==> src/rtl/id_stage.sv <==
// Decode stage: IF/ID pipeline register, 8x8 register file, operand decode and load-use stall.
// Optional build macro WB_BYPASS_EN: same-cycle write-back data is forwarded onto A_out/B_out.
module id_stage #(
    parameter int         NREGS   = 8,
    parameter logic [3:0] OP_LOAD = 4'hA,
    parameter logic [3:0] OP_ADDI = 4'h9
) (
    input  logic        clk,
    input  logic        rstn,
    input  logic [15:0] instr_in,
    input  logic        instr_valid,
    input  logic        flush,
    input  logic [3:0]  ex_opcode,
    input  logic [2:0]  ex_rd,
    input  logic        wb_en,
    input  logic [2:0]  wb_rd,
    input  logic [7:0]  wb_data,
    output logic [3:0]  opcode_out,
    output logic [7:0]  A_out,
    output logic [7:0]  B_out,
    output logic [2:0]  rd_out,
    output logic        stall
);

    logic [15:0] ir_q, ir_d;
    logic [7:0]  regs_q [0:NREGS-1];

    logic [3:0]  op;
    logic [2:0]  rd, rs1, rs2;
    logic [5:0]  imm6;
    logic        is_nop, uses_imm;
    logic [7:0]  rs1_val, rs2_val;

    always_comb begin
        op       = ir_q[15:12];
        rd       = ir_q[11:9];
        rs1      = ir_q[8:6];
        rs2      = ir_q[5:3];
        imm6     = ir_q[5:0];
        is_nop   = (op == 4'h0);
        uses_imm = (op == OP_ADDI) || (op == OP_LOAD);

        // R0 is hard-wired to zero regardless of what the array holds.
        rs1_val = (rs1 == 3'd0) ? 8'h00 : regs_q[rs1];
        rs2_val = (rs2 == 3'd0) ? 8'h00 : regs_q[rs2];
`ifdef WB_BYPASS_EN
        if (wb_en && (wb_rd != 3'd0) && (wb_rd == rs1)) rs1_val = wb_data;
        if (wb_en && (wb_rd != 3'd0) && (wb_rd == rs2)) rs2_val = wb_data;
`endif

        opcode_out = op;
        rd_out     = rd;
        A_out      = rs1_val;
        B_out      = uses_imm ? {2'b00, imm6} : rs2_val;
        if (is_nop) begin
            opcode_out = 4'h0;
            rd_out     = 3'd0;
            A_out      = 8'h00;
            B_out      = 8'h00;
        end

        // Load in EX whose result the decoding instruction needs; rs2 only matters when it is a register read.
        stall = (ex_opcode == OP_LOAD) && (ex_rd != 3'd0) && !is_nop && !flush &&
                ((ex_rd == rs1) || ((ex_rd == rs2) && !uses_imm));
    end

    always_comb begin
        if (flush)            ir_d = 16'h0000;
        else if (stall)       ir_d = ir_q;
        else if (instr_valid) ir_d = instr_in;
        else                  ir_d = 16'h0000;
    end

    always_ff @(posedge clk or negedge rstn) begin
        if (!rstn) begin
            ir_q <= 16'h0000;
            for (int i = 0; i < NREGS; i++) regs_q[i] <= 8'h00;
        end else begin
            ir_q <= ir_d;
            for (int i = 1; i < NREGS; i++) begin
                if (wb_en && (wb_rd == 3'(i))) regs_q[i] <= wb_data;
            end
        end
    end

endmodule
==> config.mk <==
export PLATFORM = ihp-sg13g2
export DESIGN_NAME = id_stage
export DESIGN_NICKNAME = d
export VERILOG_FILES = /design/src/rtl/id_stage.sv
export SDC_FILE = /design/constraint.sdc
export NUM_CORES = 1
export LEC_CHECK = 0
export ABC_AREA = 0
export BUFFER_PORTS_ARGS = -buffer_cell sg13g2_buf_4
export CORE_AREA = 18 18 156 159
export DETAILED_ROUTE_END_ITERATION = 7
export DIE_AREA = 0 0 174 177
export RECOVER_POWER = 50
export SLEW_MARGIN = 20
export SYNTH_ARGS = -nofsm -noshare
export SYNTH_HDL_FRONTEND = slang
export SYNTH_SLANG_ARGS = --single-unit
==> constraint.sdc <==
create_clock -name clk -period 1.8 [get_ports clk]
set_clock_uncertainty 0.05 [all_clocks]
set_input_delay 0 -clock clk [delete_from_list [all_inputs] [get_ports clk]]
set_output_delay 0 -clock clk [all_outputs]
set_load 0.02 [all_outputs]
==> impl_metrics.tcl, run 1 <==
set metrics [dict create \
    fp-row-count 37 \
    ys_types 30 \
    worst-setup-path-type "flip-flop to primary output" \
    path_delay_family "buffers and inverters" \
    cpMostUsedCell "buf_1" \
    synth_comb_area_leader "multiplexers" \
    wirelength_um 15200 \
    r2r_start "ir_q[8]" \
    worst_slack_ns 0.146 \
    rsz0062_at_grt "no" \
    die_area_um2 30800 \
    r2r-end "ir_q[0]" \
    worstPathRequired_ns 1.75 \
    finalSetupViolCount 0 \
    synth_simple_gate_area_share_pct 10.8 \
    p_leak_nw 699 \
    hold_path.class "input port to flip-flop" \
    via_count 2959 \
    place_hpwl_um 10800 \
    cts_tree "built" \
    r2r_setup_slack_ns 0.36 \
    cp_num_buf_inv 3 \
    holdWs_ns 0.137 \
    clk_latency_ns 0.29 \
    syn-cell-area_um2 7300 \
    start_kind "flip-flop" \
    wl_metal2_um 7490 \
    antenna_found_initial 0 \
    dr.pass1.iters 4 \
    grt_pass1_vias 3253 \
    violations "max-fanout violations" \
    gp_congestion 0.520 \
    ys_seq_elements 72 \
    outcome "finished with violations" \
    core_um2 19300 \
    path_clk_slew_ns 0.03 \
    numCtsBuffers 17 \
    htreeDepth 4 \
    tns_ns 0 \
    crit_fanout 8 \
    synthToLayoutAreaGrowth_pct 28.8 \
    die_width_um 174 \
    final_common_cell "mux2_1" \
    ioPinCount 63 \
    avgViaCountPerCell 6.49 \
    end_kind "primary output" \
    synth_nets 377 \
    fillers 1058 \
    dr_wl_metal3_um 7230 \
    path_depth 8 \
    grt_usage_pct 6.84 \
    drive_gt1_share_pct 17.5 \
    wl_per_cell_um 33.3 \
    start_util_pct 37.9 \
    drt-initial-drc-count 131 \
    slew_headroom_pct 86.2 \
    hp-start "flush" \
    ctsLongestPathBuffers 2 \
    ys_warn_count 1 \
    worst_path_max_delay_cell "dfrbpq_1" \
    yosysSeqAreaShare_pct 48.3 \
    cp.arrival_ns 1.60 \
    seqCellArea_um2 3530 \
    critPathMaxStageDelay_ns 0.28 \
    finalMaxSlewViolations 0 \
    dp_cells 401 \
    place_ws_ns 0.461 \
    synthXorXnorAreaFrac_pct 1.39 \
    port_buffers 62 \
    n_tap_cell 0 \
    ys.flop_type "dfrbpq_1" \
    hold_viol 0 \
    ff2ff_path_depth 5 \
    whs_path_depth 5 \
    dr_wl_metal4_um 374 \
    crit_chain "buf_1, buf_1, mux2_1, a22oi_1, nand4_1, o21ai_1, nor2_1, buf_4" \
    drcViolationCount 0 \
    grt_max_degree 17 \
    diodes 0 \
    synthMuxAreaShare_pct 30.1 \
    min_period_ns 1.65 \
    drv_fanout 1 \
    grt_pass1_wl_um 23200 \
    worst_pin_slew_ns 0.345 \
    fin_nets 489 \
    grt_overflow_total 0 \
    mostFrequentLayoutCells "mux2_1 (96), dfrbpq_1 (72), buf_4 (60)" \
    fin_crit_sh_pct 91.9 \
    critPathLaunch "ir_q[4]" \
    instances_no_fill 456 \
    multi_input_area_um2 3390 \
    maxCapViolCount 0 \
    fp.dieH_um 177 \
    power.density_nw_per_um2 549 \
    fmax_mhz 604 \
    avgSynthCellArea_um2 21.6 \
    clockRootBuffer "buf_8" \
    syn_inst 338 \
    ir_drop_v 0.00544 \
    highest_layer "Metal5" \
    critPathCapture "B_out[4]" \
    ant_nets 0 \
    cts_sinks 72 \
    synth_compound_area_share_pct 4.05 \
]
## through the flow
stage                     utilization, %  power, mW  cell area [um2]
after global placement              42.2       3.23             8130
after CTS                           48.8       5.19             9410
after global routing                48.8       5.32             9400
final                               48.8       5.17             9400
after detailed placement            42.2       3.25             8130
after floorplan                        -       3.03             7300
## cell families after synthesis
kind of cell | count (synthesis)
muxes | 108
and+or+nand+nor | 85
DFF | 72
buffers and inverters | 42
AOI/OAI and AO/OA | 24
xor gates and xnor gates | 7
## layer usage
| layer | track usage, % | up-vias |
|---|---|---|
| Metal3 | 11.4 | 48 |
| Metal2 | 16.5 | 1378 |
| Metal4 | 0.0299 | 8 |
| Metal1 | - | 1525 |
| Metal5 | 0 | - |
## what timing repair did
action,4_1_cts,5_1_grt
endpoints found under the hold margin,75,0
setup endpoints to repair,0,1
gates resized for setup,0,1
setup buffers,0,0
hold buffers,30,0
## tightest hold or removal path, cell delays in order
cell	delay, ns
buf_4	0.07
nor2b_1	0.05
buf_1	0.12
and2_1	0.10
mux2_1	0.11
## how the worst min path moves through the flow
stage            endpoint
2_1_floorplan     ir_q[0]
3_3_place_gp   regs_q[43]
3_5_place_dp     ir_q[14]
4_1_cts          ir_q[15]
5_1_grt          ir_q[15]
6_report         ir_q[15]
## state kept, by name, indices dropped and copies added (netlist names)
name    count
ir_q       16
regs_q     56
## cells in the mapped netlist, drive strengths merged (3+ instances only)
master,count,share of area (%)
a221oi,11,2.2
a22oi,5,0.74
and2,17,2.1
buf,41,5.2
dfrbpq,72,48
mux2,96,24
mux4,12,6.3
nand2,3,0.35
nand2b,3,0.37
nand3,6,0.75
nand3b,4,0.70
nand4,5,0.75
nor2,10,0.99
nor2b,20,2.5
nor3,9,1.1
nor4,5,0.75
o21ai,5,0.62
xnor2,6,1.2
## area by class of cell
cell class / count / area share [%]
clock buffer: 17 / 7.97
clock inverter: 8 / 0.463
inverter: 1 / 0.0579
multi-input combinational: 224 / 36.1
sequential: 72 / 37.5
timing repair buffer: 134 / 17.9
## report_power, final
group / switching (mW) / internal (mW) / total [mW]
clock network: 0.551 / 1.34 / 1.89
logic: 0.211 / 0.395 / 0.607
registers: 0.150 / 2.52 / 2.67
total: 0.912 / 4.25 / 5.17
Power figures use the tool's default switching activity.
==> run 2: changes to the inputs <==
Settings changed: CELL_PAD_IN_SITES_DETAIL_PLACEMENT from default to 0, CELL_PAD_IN_SITES_GLOBAL_PLACEMENT from default to 1, CORE_AREA 18 18 156 159 to 18 18 138 141, DIE_AREA 0 0 174 177 to 0 0 156 159, PLACE_DENSITY_LB_ADDON from default to 0.1.
==> run 2 against run 1 <==
- sequential share of layout area is 1.5 points higher
- critical path type unchanged
- power is 15% lower
- worst hold slack worse by 0.098 ns
- the flow still finishes with violations (max-fanout violations)
- utilization is 14 points higher
- sequential cell count stayed put
==> impl_metrics.tcl, run 2 (synthesis results as in run 1) <==
set metrics [dict create \
    ff2ff_path_depth 5 \
    drt-initial-drc-count 114 \
    htreeDepth 4 \
    fin_nets 488 \
    wl_per_cell_um 32.0 \
    ant_nets 0 \
    worstPathRequired_ns 1.75 \
    via_count 2891 \
    start_util_pct 50.5 \
    path_clk_slew_ns 0.03 \
    cts_tree "built" \
    grt_pass1_vias 3282 \
    tns_ns 0 \
    die_area_um2 24800 \
    finalMaxSlewViolations 0 \
    diodes 0 \
    port_buffers 62 \
    total_power_mw 4.39 \
    rsz0062_at_grt "no" \
    grt_max_degree 17 \
    worst_slack_ns 0.152 \
    mostFrequentLayoutCells "mux2_1 (96), dfrbpq_1 (72), buf_4 (58)" \
    final_area_um2 9040 \
    grt_overflow_total 0 \
    power.density_nw_per_um2 486 \
    instances_no_fill 455 \
    hold_viol 0 \
    end_kind "primary output" \
    start_kind "flip-flop" \
    wirelength_um 14600 \
    fp.dieH_um 159 \
    crit_fanout 8 \
    numCtsBuffers 17 \
    fp-row-count 32 \
    cp.arrival_ns 1.60 \
    antenna_found_initial 0 \
    placed_area_um2 8110 \
    grt_pass1_wl_um 23200 \
    ctsLongestPathBuffers 2 \
    largest_reg_flops 56 \
    ioPinCount 63 \
    worst-setup-path-type "flip-flop to primary output" \
    ir_drop_v 0.00968 \
    violations "max-fanout violations" \
    dp_cells 399 \
    drv_fanout 1 \
    clockRootBuffer "buf_4" \
    clk_latency_ns 0.34 \
    grt_usage_pct 8.35 \
    synthToLayoutAreaGrowth_pct 23.8 \
    die_width_um 156 \
    avgViaCountPerCell 6.35 \
    top_regs "regs_q (56), ir_q (16)" \
    place_ws_ns 0.415 \
    gp_congestion 0.465 \
    slew_headroom_pct 83.2 \
    whs_path_depth 4 \
    worst_pin_slew_ns 0.422 \
    regMostFlops "regs_q" \
    place_hpwl_um 10800 \
    final_common_cell "mux2_1" \
    min_period_ns 1.65 \
    n_tap_cell 0 \
    fin_crit_sh_pct 91.6 \
    maxCapViolCount 0 \
    p_leak_nw 415 \
    fmax_mhz 607 \
    cts_sinks 72 \
    dr.pass1.iters 4 \
    finalSetupViolCount 0 \
    core_um2 14500 \
    outcome "finished with violations" \
    hold_path.class "input port to flip-flop" \
    drcViolationCount 0 \
    drive_gt1_share_pct 17.6 \
]
run 2: final cells by class:
| class | count | area (um2) |
|---|---|---|
| sequential | 72 | 3530 |
| clock buffer | 17 | 392 |
| clock inverter | 8 | 43.5 |
| multi-input combinational | 224 | 3400 |
| inverter | 1 | 5.44 |
| fill | 686 | 5420 |
| timing repair buffer | 133 | 1670 |
run 2: metal layers:
metal,wire length [um],vias to the layer above,global-route usage [%]
Metal5,0,-,0
Metal4,120,0,0
Metal3,6770,20,13.9
Metal2,7670,1351,20.1
Metal1,-,1520,-
run 2: what timing repair did:
action / CTS / global route
setup buffers: 0 / 0
endpoints found under the setup margin: 0 / 3
hold endpoints to repair: 78 / 1
hold buffers: 30 / 1
gates resized for setup: 0 / 4
run 2: worst max-delay path, cell delays in order (launching register included):
cell and delay, ns:
dfrbpq_1 0.26, nor2b_1 0.38, a221oi_1 0.18, nor4_1 0.18, a21o_1 0.14, buf_4 0.11
run 2: path summary, 6_finish.rpt:
| kind | start | end | slack, ns |
|---|---|---|---|
| max in group asynchronous | rstn | ir_q[8] | 0.78 |
| max | ir_q[4] | B_out[2] | 0.15 |
| min | wb_en | regs_q[19] | 0.04 |
| min in group asynchronous | rstn | regs_q[31] | 0.23 |
| min reg2reg | ir_q[10] | ir_q[10] | 0.27 |
| max reg2reg | ir_q[4] | ir_q[4] | 0.32 |
run 2: power breakdown:
part	internal (mW)	switching, mW
Sequential	2.51	0.153
Combinational	0.395	0.206
Clock	0.683	0.444
Total	3.59	0.804
run 2: per-stage QoR:
step                hold slack, ns  util [%]
floorplan                   0.0470         -
detailed placement           0.146      56.1
global route                0.0385      62.5
finish                      0.0390      62.5
global placement             0.146      56.1
CTS                      0.0000919      62.5
==> run 3: changes to the inputs <==
Settings changed: BUFFER_PORTS_ARGS -buffer_cell sg13g2_buf_4 to default, CORE_AREA 18 18 138 141 to 18 18 168 171, DIE_AREA 0 0 156 159 to 0 0 186 189, DONT_BUFFER_PORTS from default to 1, GPL_TIMING_DRIVEN from default to 0.
==> run 3 against run 2 <==
- the run still ends with max-fanout violations unresolved
- worst setup slack worse by 0.025 ns
- cell count is 9.2% lower
- sequential share of layout area grew 0.84 points
- design area fell by 2.1%
- utilization is 23 points lower
- first-iteration DRC count decreased by 8.8%
- count of clock-buffer cells in the layout unchanged
- power increased by 17%
- largest power group unchanged
==> impl_metrics.tcl, run 3 (synthesis results as in run 1) <==
set metrics [dict create \
    dr.pass1.iters 4 \
    p_sw_uw 928 \
    place_hpwl_um 12100 \
    worst-setup-path-type "flip-flop to flip-flop" \
    final_common_cell "mux2_1" \
    worst_hold_path.endpoint "ir_q[10]" \
    critPathMaxStageDelay_ns 0.38 \
    grt_usage_pct 6.82 \
    p_leak_nw 933 \
    p_comb_share_pct 11.0 \
    gp_congestion 0.480 \
    cts_tree "built" \
    ir_drop_v 0.00394 \
    outcome "finished with violations" \
    holdWs_ns 0.0405 \
    finalSetupViolCount 0 \
    fin_crit_sh_pct 93.0 \
    grt_pass1_wl_um 25300 \
    slew_headroom_pct 57.9 \
    fmax_mhz 598 \
    ant_nets 0 \
    worst_pin_slew_ns 1.05 \
    r2r_start "ir_q[6]" \
    pwr-share-seq_pct 51.7 \
    hold_viol 0 \
    wl_per_cell_um 41.5 \
    ff2ff_path_depth 8 \
    drive_gt1_share_pct 12.8 \
    numCtsBuffers 17 \
    drv_fanout 2 \
    worstPathRequired_ns 1.93 \
    hold_path.class "input port to flip-flop" \
    r2r-end "ir_q[0]" \
    path_delay_family "buffers and inverters" \
    grt_max_degree 73 \
    drt-initial-drc-count 104 \
    crit_fanout 8 \
    crit_chain "buf_4, buf_2, xnor2_1, nand3_1, a21oi_2, buf_8, mux2_1, dlygate4sd3_1" \
    ioPinCount 63 \
    finalMaxSlewViolations 0 \
    fp.dieH_um 189 \
    netSwitchingFraction_pct 18.1 \
    start_util_pct 32.2 \
    start_kind "flip-flop" \
    mostFrequentLayoutCells "mux2_1 (96), dfrbpq_1 (72), buf_1 (34)" \
    hp-start "ex_opcode[3]" \
    largest_reg_flops 56 \
    avgViaCountPerCell 6.67 \
    p_clk_share_pct 37.3 \
    n_tap_cell 0 \
    fin_nets 446 \
    wirelength_um 17100 \
    port_buffers 0 \
    cp_num_buf_inv 4 \
    fp-row-count 40 \
    whs_path_depth 5 \
    tns_ns 0 \
    worst_path_max_delay_cell "dlygate4sd3_1" \
    grt_overflow_total 0 \
    ctsLongestPathBuffers 2 \
    drcViolationCount 0 \
    htreeDepth 4 \
    grt_pass1_vias 3114 \
    die_area_um2 35200 \
    die_width_um 186 \
    diodes 0 \
    clk_latency_ns 0.30 \
    cp.arrival_ns 1.80 \
    core_um2 22600 \
    synthToLayoutAreaGrowth_pct 21.2 \
    path_clk_slew_ns 0.03 \
    top_regs "regs_q (56), ir_q (16)" \
    rsz0062_at_grt "no" \
    via_count 2754 \
    power.density_nw_per_um2 581 \
    r2r_setup_slack_ns 0.13 \
    violations "max-fanout violations" \
    regMostFlops "regs_q" \
    end_kind "flip-flop" \
    maxCapViolCount 0 \
    cts_sinks 72 \
    power.internal_mw 4.21 \
    clockRootBuffer "buf_8" \
    min_period_ns 1.67 \
    antenna_found_initial 0 \
    fillers 1358 \
]
==> run 3: cell count changes in the layout (fill, tap and decap cells not counted), sizes merged <==
| cell | delta |
|---|---|
| dlygate4sd3 | +1 |
| buf | -42 |
| dlygate4sd2 | -1 |
==> run 3: final cells by class <==
class,instances,area [um2],area share (%)
flip-flops and latches,72,3530,39.9
clock inverters,8,43.5,0.492
repair buffers,50,682,7.71
inverters,1,5.44,0.0615
multi-input cells,224,3460,39.1
clock buffers,17,749,8.47
plain buffers,41,381,4.31
==> run 3: worst reg2reg max path, stage delays in order (launching register included) <==
cell,delay (ns)
dfrbpq_1,0.18
buf_4,0.11
buf_2,0.22
xnor2_1,0.15
nand3_1,0.10
a21oi_2,0.09
buf_8,0.11
mux2_1,0.16
dlygate4sd3_1,0.38
==> run 3: how the worst max path moves through the flow <==
stage,startpoint,to,slack (ns),cells after the start
6_report,ir_q[6],ir_q[0],0.13,8
5_1_grt,ir_q[7],A_out[7],0.001,6
4_1_cts,ir_q[13],B_out[4],-0.002,6
3_5_place_dp,ir_q[6],ir_q[5],-0.12,9
3_3_place_gp,ir_q[7],A_out[2],0.46,5
2_1_floorplan,ir_q[13],ir_q[8],0.69,7
==> run 3: what timing repair did <==
action / CTS / global route
setup buffers: 0 / 0
hold endpoints to repair: 144 / 72
gates resized for setup: 14 / 8
hold buffers: 31 / 2
endpoints found under the setup margin: 25 / 20
==> run 3: metrics by stage <==
stage	total power [mW]	worst slack, ns	area, um2	instances	utilization (%)
final	5.14	0.127	8850	413	39.1
after global routing	5.31	0.00127	8850	413	39.1
after CTS	5.15	-0.00243	8800	411	38.8
after detailed placement	3.17	-0.117	7420	355	32.8
after global placement	3.15	0.457	7300	338	32.2
after floorplan	3.03	0.693	7300	338	-
==> run 3: layer usage <==
layer	wire, um	track usage, %	vias to the layer above
Metal5	0	0	-
Metal2	8250	14.8	1301
Metal1	-	-	1434
Metal3	8770	12.6	19
Metal4	121	0	0
==> run 3: power by group through the flow <==
stage	sequential, mW	clock [mW]	combinational [mW]
finish	2.65	1.92	0.566
CTS	2.65	1.95	0.546
global route	2.68	2.01	0.617
detailed placement	2.67	0	0.499
floorplan	2.62	0	0.411
global placement	2.66	0	0.486
